### config.mk
export PLATFORM = ihp-sg13g2
export DESIGN_NAME = fifo_wr_arbiter
export DESIGN_NICKNAME = d
export VERILOG_FILES = /design/src/rtl/fifo_wr_arbiter.sv
export SDC_FILE = /design/constraint.sdc
export NUM_CORES = 1
export LEC_CHECK = 0
export BUFFER_PORTS_ARGS = -buffer_cell sg13g2_buf_4
export CAP_MARGIN = 20
export CORE_AREA = 18 18 81 84
export DETAILED_ROUTE_END_ITERATION = 16
export DIE_AREA = 0 0 99 102
export PLACE_DENSITY_LB_ADDON = 0.25
export SLEW_MARGIN = 10
export SYNTH_ARGS = -nofsm -noshare
export SYNTH_HDL_FRONTEND = slang
export SYNTH_SLANG_ARGS = --single-unit
export TNS_END_PERCENT = 30
### constraint.sdc
create_clock -name wclk -period 1.4 [get_ports wclk]
set_clock_uncertainty 0.1 [all_clocks]
set_input_delay 0.28 -clock wclk [delete_from_list [all_inputs] [get_ports wclk]]
set_output_delay 0.28 -clock wclk [all_outputs]
set_load 0.02 [all_outputs]
### src/rtl/fifo_wr_arbiter.sv
// Round-robin arbiter sharing the single fifo2 write port among NREQ producers.
// Grants one requester at a time for bursts of up to BURST words, stalls on wfull.
module fifo_wr_arbiter #(
  parameter int unsigned DSIZE = 8,
  parameter int unsigned NREQ  = 4,
  parameter int unsigned BURST = 4,
  localparam int unsigned IDW  = $clog2(NREQ)
) (
  input  logic                  wclk,
  input  logic                  wrst,
  input  logic [NREQ-1:0]       req_valid,
  input  logic [NREQ*DSIZE-1:0] req_data,
  output logic [NREQ-1:0]       req_ready,
  input  logic                  wfull,
  output logic [DSIZE-1:0]      wdata,
  output logic                  winc,
  output logic [IDW-1:0]        grant_id,
  output logic                  busy
);

  localparam int unsigned CW = $clog2(BURST) + 1;

  typedef enum logic {IDLE = 1'b0, GRANT = 1'b1} state_t;

  state_t          state, state_d;
  logic [IDW-1:0]  grant_d;
  logic [IDW-1:0]  rr_ptr, rr_d;
  logic [CW-1:0]   beat_cnt, beat_d;
  logic [IDW-1:0]  pick;
  logic            pick_found;

  // Round-robin search starting just after the last served requester
  always_comb begin
    int idx;
    logic [IDW-1:0] idx_w;
    pick_found = 1'b0;
    pick       = '0;
    idx        = 0;
    idx_w      = '0;
    for (int k = 1; k <= int'(NREQ); k++) begin
      idx = int'(rr_ptr) + k;
      if (idx >= int'(NREQ)) idx = idx - int'(NREQ);
      idx_w = IDW'(idx);
      if (!pick_found && req_valid[idx_w]) begin
        pick_found = 1'b1;
        pick       = idx_w;
      end
    end
  end

  always_ff @(posedge wclk or posedge wrst) begin
    if (wrst) begin
      state    <= IDLE;
      grant_id <= '0;
      rr_ptr   <= IDW'(NREQ - 1);
      beat_cnt <= '0;
    end else begin
      state    <= state_d;
      grant_id <= grant_d;
      rr_ptr   <= rr_d;
      beat_cnt <= beat_d;
    end
  end

  // Next state plus the write-port outputs, which follow the registered state
  always_comb begin
    state_d   = state;
    grant_d   = grant_id;
    rr_d      = rr_ptr;
    beat_d    = beat_cnt;
    req_ready = '0;
    winc      = 1'b0;
    wdata     = '0;
    case (state)
      IDLE: begin
        if (pick_found) begin
          grant_d = pick;
          beat_d  = '0;
          state_d = GRANT;
        end
      end
      GRANT: begin
        req_ready[grant_id] = ~wfull;
        if (req_valid[grant_id] && !wfull) begin
          winc   = 1'b1;
          wdata  = req_data[int'(grant_id)*int'(DSIZE) +: DSIZE];
          beat_d = beat_cnt + CW'(1);
          if (beat_cnt == CW'(BURST - 1)) begin
            state_d = IDLE;
            rr_d    = grant_id;
          end
        end else if (!req_valid[grant_id]) begin
          state_d = IDLE;
          rr_d    = grant_id;
        end
      end
      default: state_d = IDLE;
    endcase
  end

  assign busy = (state == GRANT);

endmodule

## After elaboration in Yosys (flattened, before gate mapping)

Cells that the tools add are included.
Widths: inputs -> output; s select.

| storage, ports and cells | value |
|---|---|
| output and inout bits | 16 |
| bits in registers | 8 |
| word-level logic and storage cells | 84 |

| operators by class | value |
|---|---|
| bitwise logic cells | 3 |
| add/subtract/negate cells | 9 |
| order comparisons | 10 |
| multiplexer cells | 40 |
| equality and inequality tests | 5 |
| reductions and logical operators | 12 |
| shift-type cells | 1 |

Operators with widths:

| cell | number |
|---|---|
| $shiftx 32x6->8 | 1 |
| $mux 2 | 11 |
| $mux 1 | 16 |
| $mux 8 | 2 |
| $lt 2x3->1 const B | 5 |
| $bmux 1 s2 | 5 |
| $ge 3x3->1 const B | 3 |
| $sub 2x1->2 const B | 4 |
| $add 2x2->3 const B | 2 |
| $mux 3 | 2 |
| $ne 2x1->1 const B | 3 |
| $pmux 3 s2 | 1 |
| $logic_and 1x1->1 | 5 |
| $add 2x3->4 const B | 1 |
| $and 4x4->4 | 1 |
| $ge 4x3->1 const B | 1 |
| $logic_not 1->1 | 4 |
| $mux 4 | 1 |
| $reduce_and 2->1 | 2 |
| $add 2x1->3 const B | 1 |
| $add 3x1->3 const B | 1 |
| $eq 3x2->1 const B | 1 |
| $reduce_and 3->1 | 1 |
| $demux 1 s2 | 1 |
| 4 further kinds | 5 |

## Depth between registers and ports, before layout

Gate-level depths: netlist (run 1).

| depth | value |
|---|---|
| word-level depth | 17 |
| gate-level depth with buffers | 4 |
| depth with buffers taken out | 4 |

## Worst setup path after synthesis (run 1)

Ideal clock, no wire load.

| path | value |
|---|---|
| path type | register to output |
| from | reg grant_id[0] |
| to | out wdata[0] |
| stages on the path, launching flop included | 5 |
| required time | 1,020 ps |
| slack | 187 ps |
| path buffers | 1 |
| arrival time | 833 ps |
| cell sequence | dfrbpq_1 > mux4_1 > nand2_2 > buf_4 > nor2b_1 |

| on the way | value |
|---|---|
| cells in the longest elaborated chain, start to end | 5 |

Ends and longest elaborated chain:

| what | line | text |
|---|---|---|
| start, declared | 17 | `output logic [IDW-1:0] grant_id,` |
| start signal, assigned | 59 | `grant_id <= grant_d;` |
| parallel branches: the longest is 3 deep, another holds $shiftx 32x6->8 | n/a |  |
| $mux 8 (*) | 84 | `if (req_valid[grant_id] && !wfull) begin` |
| $mux 8 (*) | 74 | `case (state)` |
| end, declared | 15 | `output logic [DSIZE-1:0] wdata,` |

Mark *: on every way between the ends. The select of a mux whose other input is x is not followed.

## Worst setup path in the final report (run 1)

| path | value |
|---|---|
| from | reg grant_id[1] |
| to | out wdata[0] |

Same word-level chain as after synthesis.

==> results of run 1 <==
==> state kept, by name, summed over array words and instances, names as in the netlist <==
signal    flops
beat_cnt      3
busy          1
grant_id      2
rr_ptr        2
==> power by group through the flow <==
stage	Clock [uW]	Sequential, uW	Combinational [uW]
4_1_cts	91.7	510	986
6_report	88.3	516	1020
2_1_floorplan	0	541	619
5_1_grt	103	525	1090
3_3_place_gp	0	512	973
3_5_place_dp	0	514	977
==> layout make-up <==
cell class                 count  share of cell area
timing repair buffer          63              0.4146
multi-input combinational     54              0.3710
sequential                     8              0.1817
inverter                       8             0.02010
clock buffer                   3             0.01256
==> kinds of logic (layout without fill, tap and decap cells) <==
logic type / after synthesis / in the layout / synth area share
simple gates: 28 / 28 / 0.2017
flops: 8 / 8 / 0.3090
buf+inv: 11 / 74 / 0.06009
mux: 11 / 11 / 0.2990
compound gates: 15 / 15 / 0.1301
==> timing repair <==
action	CTS	global route
hold buffers	0	0
resized for setup	1	7
setup buffers	0	1
endpoints found under the setup margin	8	10
==> Yosys cell counts <==
| master | count | area share |
|---|---|---|
| sg13g2_mux2_1 | 2 | 0.029 |
| sg13g2_dfrbpq_1 | 8 | 0.31 |
| sg13g2_nor4_1 | 1 | 0.0086 |
| sg13g2_a221oi_1 | 1 | 0.011 |
| sg13g2_o21ai_1 | 4 | 0.029 |
| sg13g2_nand2_1 | 1 | 0.0057 |
| sg13g2_mux4_1 | 9 | 0.27 |
| sg13g2_and2_1 | 4 | 0.029 |
| sg13g2_buf_4 | 1 | 0.011 |
| sg13g2_nor2_1 | 5 | 0.029 |
| sg13g2_nand3_1 | 2 | 0.014 |
| sg13g2_nor2b_1 | 9 | 0.064 |
| sg13g2_inv_1 | 8 | 0.034 |
| sg13g2_and3_1 | 1 | 0.010 |
| sg13g2_nand3b_1 | 1 | 0.010 |
| sg13g2_a22oi_1 | 3 | 0.026 |
| sg13g2_nor3_1 | 2 | 0.014 |
| sg13g2_buf_2 | 2 | 0.014 |
| sg13g2_nand2_2 | 2 | 0.017 |
| sg13g2_a21o_1 | 5 | 0.050 |
| sg13g2_a21oi_1 | 2 | 0.014 |
==> through the flow <==
step                std cells  instance area (um^2)
floorplan                  73                  1268
global placement          132                  2094
detailed placement        132                  2094
CTS                       135                  2123
global route              136                  2166
finish                    136                  2166
==> worst paths after layout <==
kind	start	endpoint	slack [ps]	depth (start not counted)
max in group asynchronous	wrst	busy	770	2
worst min register to register	beat_cnt[2]	beat_cnt[2]	210	1
worst max register to register	grant_id[0]	rr_ptr[0]	320	5
worst max-delay path	grant_id[1]	wdata[0]	100	5
worst min-delay path	beat_cnt[2]	beat_cnt[2]	210	1
min in group asynchronous	wrst	grant_id[0]	400	2
==> metal layers <==
layer,GRT usage,part of all wire
Metal4,0,0.024
Metal3,0.08584,0.50
Metal5,0,0
Metal2,0.1260,0.47
==> parameters.txt, run 1 <==
Parameter                              Value

Yosys
  Yosys warning count ... 1
  Count of mapped cells out of synthesis ... 73
  Synth Cell Area ... 1268 um^2
  Unique masters post-synth ... 21
  Number of synthesized register bits ... 8
  Sequential area share after synthesis ... 0.3090
  Average cell area after synthesis ... about 17 um^2
  Total nets after synthesis ... between 100 and 150

Pwr
  Relative contribution of combinational cells to total power ... 0.628
  Cell Int Power ... 1127 uW
  Leakage power figure ... ~0.14 uW
  Pwr/cell area ... 750.8 nW/um^2
  Power share of the sequential group ... 0.317
  Net switching power of the design ... 499.7 uW
  Share of total power in the clock network ... 0.054
  Highest ir drop seen on vdd ... 6.588 mV
  Switching part of the total power ... 0.3072
  Pwr Total ... 1627 uW

CTS
  CTS tree ... done
  Maximum buffer depth of the clock tree ... 2
  Register clock-pin slew on the reported worst setup and hold paths ... around 50 ps
  Number of CTS-inserted buffers ... 3
  Library cell used as clock root buffer ... sg13g2_buf_2
  Depth of the CTS H-tree ... 1
  Clock insertion delay at the later pin of the skew report ... 150 ps
  Clock Sinks ... 8

Finish
  Ant. Diodes ... 0
  Most frequent cells in the layout ... sg13g2_buf_4 (56), sg13g2_mux4_1 (9), sg13g2_inv_1 (8), sg13g2_nor2b_1 (8), sg13g2_dfrbpq_1 (7)
  Layout fillers ... 228
  Post-synthesis to final-layout area growth ... 70.82%
  Most common library cell in the layout ignoring fill and taps ... sg13g2_buf_4
  Share of cells above drive strength 1 ... 0.4853
  Net count of the finished layout ... approximately 180
  Combined area of the multi-input logic cells ... 803.8 um^2
  Finished Core Util ... 0.5403
  Register area ... 393.7 um^2

Drt
  Remaining DRCs ... 0
  Total wire length after detailed routing ... 3.762 mm
  Per-cell routed wire length ... around 28 um
  Vias ... 769
  Drt first pass iters ... 4
  Number of routed nets with antenna violations ... 0
  Length of routed Metal3 wiring ... 1.889 mm
  Vias per inst ... 5.654
  Metal2 layer wirelength in the final routing ... 1.779 mm
  Iter 0 DRT Violations ... 40
  Routed wire length on Metal4 ... approximately 90 um

Timing
  Final setup slack of the worst path ... 95.91 ps
  Number of max-fanout violations in the final report ... 0
  Share of the clock period used by the worst path after layout ... 0.9315
  Setup repair after global routing missed its margin ... false
  TNS Setup ... 0 ps
  Final Max Tran Viols ... 0
  Number of hold violations in the final report ... 0
  Hold Worst Slack ... ~210 ps
  Slew margin rel. ... 0.9148
  Tmin final ... 1304 ps
  Actual slew at the worst max-slew pin ... 213.7 ps
  Final count of negative-setup-slack endpoints ... 0
  Highest attainable clock frequency ... 766.8 MHz

Setup path
  CP startpoint kind ... flop
  CP max FO ... 8
  Ordered list of cells on the worst path ... buf_8 -> buf_1 -> mux4_1 -> nor2b_1 -> buf_4
  Critical path class ... flop to primary output
  Bufs and invs on worst path ... 3
  Arrival time at the worst endpoint ... 920 ps
  CP max-delay cell ... sg13g2_dfrbpq_1
  CP Capture Type ... primary output
  Family with the most delay on the worst path ... buffers and inverters
  Endpoint required time on the critical path ... 1020 ps
  Max stage delay on crit path ... 240 ps

Status
  Status ... complete, no violations

Floorplan
  Die extent in y ... 102 um
  Die W ... 99 um
  Initial core utilization ... 0.3163
  Number of top-level pins ... 55
  Total Die Area ... 10100 um^2
  Row count ... 17
  Tap cell count ... 0
  Core region area ... 4010 um^2

Global routing
  Global-route wire length before repair ... about 5.7 mm
  Largest net degree at the start of global routing ... 9
  Via count of the first global-routing pass ... 799
  GR Util All Layers ... 0.05204
  Initial antenna violation count ... 0
  Total grt overflow ... 0

Placed design
  Buffers on Ports ... 54
  Pre-CTS worst setup slack ... roughly 27 ps
  Final HPWL from detailed placement ... around 3.3 mm
  Weighted congestion reported at the end of routability-driven placement ... between 0.4 and 0.5

Run
  Max Cap Viol ... 0

Worst hold path
  HP Class ... flop to flop
(Power assumes the default switching activity.)
==> inputs of run 2 (changes only) <==
==> constraint.sdc (replaced) <==
create_clock -name wclk -period 1.23 [get_ports wclk]
set_clock_uncertainty 0.1 [all_clocks]
set_input_delay 0.246 -clock wclk [delete_from_list [all_inputs] [get_ports wclk]]
set_output_delay 0.246 -clock wclk [all_outputs]
set_load 0.02 [all_outputs]
==> run 2 against run 1 <==
Setup slack got worse by 140 ps; total power rose by 22%; routed wire length rose by 2.2%; the run now ends with setup timing unresolved; flip-flop and latch count did not move; sequential share of layout area fell by 0.82 points; combinational power rose by 26%; core utilization rose by 2.8 points; critical path type unchanged.
==> parameters.txt, run 2 (synthesis results as in run 1) <==
Parameter                              Value

Status
  Status ... finished, violations left (was complete, no violations)
  Violations in the final reports ... setup timing

Finish
  Net count of the finished layout ... 178 (was 177)
  Ant. Diodes ... 0 (unchanged)
  Register with the most flip-flops ... beat_cnt (unchanged)
  Area of all placed cells without fillers ... 2279 um^2 (was 2166 um^2)
  Number of flip-flops under the largest register name ... 3 (unchanged)
  Leading registers by flop count ... beat_cnt: 3 flops, grant_id: 2 flops, rr_ptr: 2 flops (unchanged)
  Most frequent cells in the layout ... sg13g2_buf_4 (50), sg13g2_mux4_1 (9), sg13g2_nor2b_2 (9), sg13g2_buf_8 (9), sg13g2_inv_1 (7) (was sg13g2_buf_4 (56), sg13g2_mux4_1 (9), sg13g2_inv_1 (8), sg13g2_nor2b_1 (8), sg13g2_dfrbpq_1 (7))
  Most common library cell in the layout ignoring fill and taps ... sg13g2_buf_4 (unchanged)
  Share of cells above drive strength 1 ... 0.5693 (was 0.4853)
  Post-synthesis to final-layout area growth ... 79.69% (was 70.82%)

Timing
  Tmin final ... about 1300 ps
  Number of hold violations in the final report ... 0 (unchanged)
  Setup repair after global routing missed its margin ... true (was false)
  Highest attainable clock frequency ... 784.6 MHz
  Slew margin rel. ... 0.9123 (was 0.9148)
  Final setup slack of the worst path ... -44.46 ps (was 95.91 ps)
  Actual slew at the worst max-slew pin ... 219.8 ps (was 213.7 ps)
  Number of max-fanout violations in the final report ... 0 (unchanged)
  Final Max Tran Viols ... 0 (unchanged)
  Share of the clock period used by the worst path after layout ... 1.036
  Final count of negative-setup-slack endpoints ... 9 (was 0)

Drt
  Iter 0 DRT Violations ... 28 (was 40)
  Per-cell routed wire length ... 28.07 um (was 27.66 um)
  Number of routed nets with antenna violations ... 0 (unchanged)
  Total wire length after detailed routing ... 3.846 mm (was 3.762 mm)
  Drt first pass iters ... 4 (unchanged)
  Vias ... 760 (was 769)
  Remaining DRCs ... 0 (unchanged)
  Vias per inst ... 5.547 (was 5.654)

Setup path
  CP Capture Type ... primary output (unchanged)
  Ordered list of cells on the worst path ... mux4_1 -> nand2_2 -> buf_8 -> nor2b_2 -> buf_4 (was buf_8 -> buf_1 -> mux4_1 -> nor2b_1 -> buf_4)
  Number of cells on the worst reg-to-reg path ... 5 (unchanged)
  Endpoint required time on the critical path ... 880 ps (was 1020 ps)
  CP startpoint kind ... flop (unchanged)
  Critical path class ... flop to primary output (unchanged)
  Worst setup slack for register-to-register paths ... 110 ps (was 320 ps)
  Critical register-to-register path startpoint ... grant_id[0] (unchanged)
  CP max-delay cell ... sg13g2_mux4_1 (was sg13g2_dfrbpq_1)
  Family with the most delay on the worst path ... multiplexers (was buffers and inverters)
  CP max FO ... 8 (unchanged)
  Max stage delay on crit path ... 220 ps (was 240 ps)
  Bufs and invs on worst path ... 2 (was 3)
  Arrival time at the worst endpoint ... 930 ps (was 920 ps)
  Critical register-to-register path endpoint ... rr_ptr[1] (was rr_ptr[0])

Floorplan
  Initial core utilization ... 0.3163 (unchanged)
  Number of top-level pins ... 55 (unchanged)
  Core region area ... 4010 um^2 (unchanged)
  Die W ... 99 um (unchanged)
  Total Die Area ... 10100 um^2 (unchanged)
  Tap cell count ... 0 (unchanged)
  Die extent in y ... 102 um (unchanged)
  Row count ... 17 (unchanged)

Placed design
  Final HPWL from detailed placement ... 3.347 mm (was 3.336 mm)
  Post-Place Cell Area ... 2126 um^2 (was 2094 um^2)
  Buffers on Ports ... 54 (unchanged)
  Weighted congestion reported at the end of routability-driven placement ... 0.4611 (was 0.4603)

Worst hold path
  Worst min-delay path startpoint ... beat_cnt[2] (unchanged)
  Hold Crit Endpoint ... beat_cnt[2] (unchanged)
  HP Class ... flop to flop (unchanged)
  Hold path cells ... 1 (unchanged)

Pwr
  Switching part of the total power ... 0.2994 (was 0.3072)
  Share of total power in the clock network ... 0.053 (was 0.054)
  Highest ir drop seen on vdd ... 17.94 mV (was 6.588 mV)
  Net switching power of the design ... 593.7 uW (was 499.7 uW)
  Pwr/cell area ... 870.0 nW/um^2 (was 750.8 nW/um^2)
  Leakage power figure ... 0.1311 uW (was 0.1354 uW)
  Pwr Total ... 1983 uW (was 1627 uW)
  Cell Int Power ... 1389 uW (was 1127 uW)
  Relative contribution of combinational cells to total power ... 0.648 (was 0.628)
  Power share of the sequential group ... 0.299 (was 0.317)

Global routing
  GR Util All Layers ... 0.05236 (was 0.05204)
  Global-route wire length before repair ... 5.724 mm (was 5.673 mm)
  Largest net degree at the start of global routing ... 9 (unchanged)
  Via count of the first global-routing pass ... 828 (was 799)
  Total grt overflow ... 0 (unchanged)
  Initial antenna violation count ... 0 (unchanged)

CTS
  Clock Sinks ... 8 (unchanged)
  Register clock-pin slew on the reported worst setup and hold paths ... 50 ps (about the same)
  Depth of the CTS H-tree ... 1 (unchanged)
  Library cell used as clock root buffer ... sg13g2_buf_2 (unchanged)
  Clock insertion delay at the later pin of the skew report ... 160 ps (was 150 ps)
  Total of hold buffers inserted after clock tree synthesis ... 0 (unchanged)
  Maximum buffer depth of the clock tree ... 2 (unchanged)
  Post-cts resize count ... 9 (was 1)
  Setup bufs post-CTS ... 0 (unchanged)
  CTS tree ... done (unchanged)
  Number of CTS-inserted buffers ... 3 (unchanged)

Run
  Max Cap Viol ... 0 (unchanged)
run 2: cell types whose count changed in the layout (fill, tap and decap cells not counted), sizes merged:
cell / before / now
buf: 66 / 67
run 2: final cells by class:
| type | count | area (um^2) |
|---|---|---|
| fill | 225 | 1731 |
| timing repair buffer | 64 | 978.0 |
| multi-input combinational | 54 | 832.8 |
| sequential | 8 | 395.5 |
| inverter | 8 | 45.36 |
| clock buffer | 3 | 27.22 |
run 2: worst max path at each step:
stage	startpoint	endpoint	slack, ps	cells past startpoint
3_3_place_gp	req_valid[3]	wdata[7]	60	6
6_report	grant_id[0]	wdata[1]	-40	5
3_5_place_dp	req_valid[3]	wdata[3]	40	6
5_1_grt	grant_id[0]	wdata[1]	-100	5
4_1_cts	grant_id[0]	wdata[1]	-50	5
2_1_floorplan	grant_id[0]	wdata[0]	50	4
run 2: power groups by stage:
stage / combinational [uW] / sequential [uW] / clock (uW)
after floorplan: 705 / 615 / 0
after global placement: 1130 / 587 / 0
after detailed placement: 1140 / 591 / 0
after CTS: 1210 / 588 / 108
after global routing: 1370 / 604 / 123
final: 1290 / 593 / 105
run 2: through the flow:
stage	setup slack, ps	hold WS, ps	cells	util	TNS, ps
3_5_place_dp	39.20	204.3	134	0.5303	0
2_1_floorplan	50.75	189.0	73	-	0
5_1_grt	-102.9	231.7	137	0.5683	-710.5
3_3_place_gp	58.97	198.4	134	0.5303	0
6_report	-44.46	213.5	137	0.5683	-237.0
4_1_cts	-47.70	216.5	137	0.5493	-339.9
run 2: layer usage:
layer / track usage / wire [um] / vias up
Metal2: 0.1251 / 1903 / 325
Metal1: - / - / 415
Metal3: 0.08621 / 1845 / 20
Metal4: 0.001881 / 97 / 0
Metal5: 0 / 0 / -
==> inputs of run 3 (changes only) <==
--- a/config.mk
+++ b/config.mk
@@ -10,7 +10,7 @@
 export CORE_AREA = 18 18 81 84
 export DETAILED_ROUTE_END_ITERATION = 16
 export DIE_AREA = 0 0 99 102
-export PLACE_DENSITY_LB_ADDON = 0.25
+export PLACE_DENSITY = 0.64
 export SLEW_MARGIN = 10
 export SYNTH_ARGS = -nofsm -noshare
 export SYNTH_HDL_FRONTEND = slang
==> run 3 against run 2 <==
The run still ends with setup timing unresolved; maximum frequency grew 1.2%; die area unchanged; via count increased by 1.7%; sequential share of layout area is 0.13 points lower; routed wire length up 0.49%; sequential power increased by 1%; hold slack is essentially flat.
==> parameters.txt, run 3 (synthesis results as in run 1) <==
Parameter                              Value

CTS
  Number of CTS-inserted buffers ... 3 (unchanged)
  Total of hold buffers inserted after clock tree synthesis ... 0 (unchanged)
  Clock insertion delay at the later pin of the skew report ... 150 ps (was 160 ps)
  Depth of the CTS H-tree ... 1 (unchanged)
  Maximum buffer depth of the clock tree ... 2 (unchanged)
  Clock Sinks ... 8 (unchanged)
  Register clock-pin slew on the reported worst setup and hold paths ... 50 ps (about the same)
  CTS tree ... done (unchanged)
  Library cell used as clock root buffer ... sg13g2_buf_2 (unchanged)

Finish
  Leading registers by flop count ... beat_cnt: 3 flops, grant_id: 2 flops, rr_ptr: 2 flops (unchanged)
  Most frequent cells in the layout ... sg13g2_buf_4 (48), sg13g2_buf_8 (10), sg13g2_mux4_1 (9), sg13g2_nor2b_2 (9), sg13g2_inv_1 (8) (was sg13g2_buf_4 (50), sg13g2_mux4_1 (9), sg13g2_nor2b_2 (9), sg13g2_buf_8 (9), sg13g2_inv_1 (7))
  Combined area of the multi-input logic cells ... 832.8 um^2 (unchanged)
  Ant. Diodes ... 0 (unchanged)
  Most common library cell in the layout ignoring fill and taps ... sg13g2_buf_4 (unchanged)
  Net count of the finished layout ... 181 (was 178)
  Post-synthesis to final-layout area growth ... 81.83% (was 79.69%)
  Register with the most flip-flops ... beat_cnt (unchanged)
  Share of cells above drive strength 1 ... 0.5643 (was 0.5693)
  Number of flip-flops under the largest register name ... 3 (unchanged)
  Finished Core Util ... 0.5751 (was 0.5683)
  Register area ... 397.4 um^2 (was 395.5 um^2)
  Layout fillers ... 219 (was 225)

Timing
  Tmin final ... 1260 ps (was 1274 ps)
  Number of max-fanout violations in the final report ... 0 (unchanged)
  Share of the clock period used by the worst path after layout ... 1.024 (was 1.036)
  TNS Setup ... -127.1 ps (was -237.0 ps)
  Final setup slack of the worst path ... -29.92 ps (was -44.46 ps)
  Final Max Tran Viols ... 0 (unchanged)
  Highest attainable clock frequency ... 793.7 MHz (was 784.6 MHz)
  Actual slew at the worst max-slew pin ... 214.0 ps (was 219.8 ps)
  Hold Worst Slack ... 213.9 ps (was 213.5 ps)
  Number of hold violations in the final report ... 0 (unchanged)
  Setup repair after global routing missed its margin ... true (unchanged)
  Slew margin rel. ... 0.9147 (was 0.9123)
  Final count of negative-setup-slack endpoints ... 9 (unchanged)

Drt
  Total wire length after detailed routing ... 3.865 mm (was 3.846 mm)
  Remaining DRCs ... 0 (unchanged)
  Vias per inst ... 5.521 (was 5.547)
  Length of routed Metal3 wiring ... 1.758 mm (was 1.845 mm)
  Number of routed nets with antenna violations ... 0 (unchanged)
  Routed wire length on Metal4 ... 4 um (was 97 um)
  Metal2 layer wirelength in the final routing ... 2.102 mm (was 1.903 mm)
  Vias ... 773 (was 760)
  Drt first pass iters ... 6 (was 4)
  Iter 0 DRT Violations ... 48 (was 28)
  Per-cell routed wire length ... 27.61 um (was 28.07 um)

Global routing
  Initial antenna violation count ... 0 (unchanged)
  Total grt overflow ... 0 (unchanged)
  GR Util All Layers ... 0.05184 (was 0.05236)
  Via count of the first global-routing pass ... 866 (was 828)
  Largest net degree at the start of global routing ... 9 (unchanged)
  Global-route wire length before repair ... 5.774 mm (was 5.724 mm)

Placed design
  Final HPWL from detailed placement ... 3.285 mm (was 3.347 mm)
  Pre-CTS worst setup slack ... 10.01 ps (was 39.20 ps)
  Weighted congestion reported at the end of routability-driven placement ... 0.4991 (was 0.4611)
  Buffers on Ports ... 54 (unchanged)

Setup path
  Arrival time at the worst endpoint ... 910 ps (was 930 ps)
  Endpoint required time on the critical path ... 880 ps (about the same)
  CP Capture Type ... primary output (unchanged)
  Critical path class ... flop to primary output (unchanged)
  CP max FO ... 8 (unchanged)
  CP startpoint kind ... flop (unchanged)

Worst hold path
  HP Class ... flop to flop (unchanged)

Floorplan
  Core region area ... 4010 um^2 (unchanged)
  Die extent in y ... 102 um (unchanged)
  Row count ... 17 (unchanged)
  Tap cell count ... 0 (unchanged)
  Total Die Area ... 10100 um^2 (unchanged)
  Number of top-level pins ... 55 (unchanged)
  Initial core utilization ... 0.3163 (unchanged)
  Die W ... 99 um (unchanged)

Status
  Status ... finished, violations left (unchanged)
  Violations in the final reports ... setup timing (unchanged)

Pwr
  Highest ir drop seen on vdd ... 11.19 mV (was 17.94 mV)
  Pwr/cell area ... 863.4 nW/um^2 (was 870.0 nW/um^2)
  Pwr Total ... 1991 uW (was 1983 uW)
  Leakage power figure ... 0.1311 uW (about the same)

Run
  Max Cap Viol ... 0 (unchanged)
==> run 3: cell types whose count changed in the layout (fill, tap and decap cells not counted), sizes merged <==
cell | before | now
buf | 67 | 70
==> run 3: area by class of cell <==
class | instances | area share
Multi-Input combinational cell | 54 | 0.3611
Sequential cell | 8 | 0.1723
Inverter | 8 | 0.01888
Clock buffer | 3 | 0.01180
Timing Repair Buffer | 67 | 0.4359
==> run 3: layer usage <==
| layer | track usage | share of wire | up-vias |
|---|---|---|---|
| Metal3 | 0.08101 | 0.45 | 4 |
| Metal2 | 0.1312 | 0.54 | 348 |
| Metal5 | 0 | 0 | - |
| Metal4 | 0 | 0.0010 | 0 |
| Metal1 | - | - | 421 |
==> run 3: repair_timing <==
| action | in CTS | in global routing |
|---|---|---|
| gates resized for setup | 15 | 12 |
| setup buffers | 3 | 0 |
| endpoints found under the setup margin | 11 | 12 |
| endpoints found under the hold margin | 0 | 0 |
==> run 3: path summary, 6_finish.rpt <==
check | startpoint | to | slack, ps | depth (start not counted)
hold / removal | beat_cnt[2] | beat_cnt[2] | 210 | 1
min in group asynchronous | wrst | busy | 370 | 2
setup reg to reg | grant_id[0] | beat_cnt[2] | 90 | 6
setup / recovery | grant_id[0] | wdata[1] | -30 | 5
hold reg to reg | beat_cnt[2] | beat_cnt[2] | 210 | 1
max in group asynchronous | wrst | rr_ptr[0] | 630 | 2
==> run 3: report_power, final <==
group | internal, uW | total (uW) | switching (uW)
clock | 48.1 | 100 | 52.0
combinational | 823 | 1290 | 467
sequential | 522 | 601 | 79.5
total | 1390 | 1990 | 598
==> run 3: metrics by stage <==
step / cell area (um^2) / std cells
3_3_place_gp: 2107 / 134
3_5_place_dp: 2107 / 134
6_report: 2306 / 140
4_1_cts: 2232 / 140
2_1_floorplan: 1268 / 73
5_1_grt: 2306 / 140
==> run 3: critical path, cell delays in order, from the launching register on <==
cell and delay (ps):
sg13g2_dfrbpq_2 200, sg13g2_mux4_1 220, sg13g2_nand2_2 70, sg13g2_buf_8 100
sg13g2_nor2b_2 70, sg13g2_buf_8 90
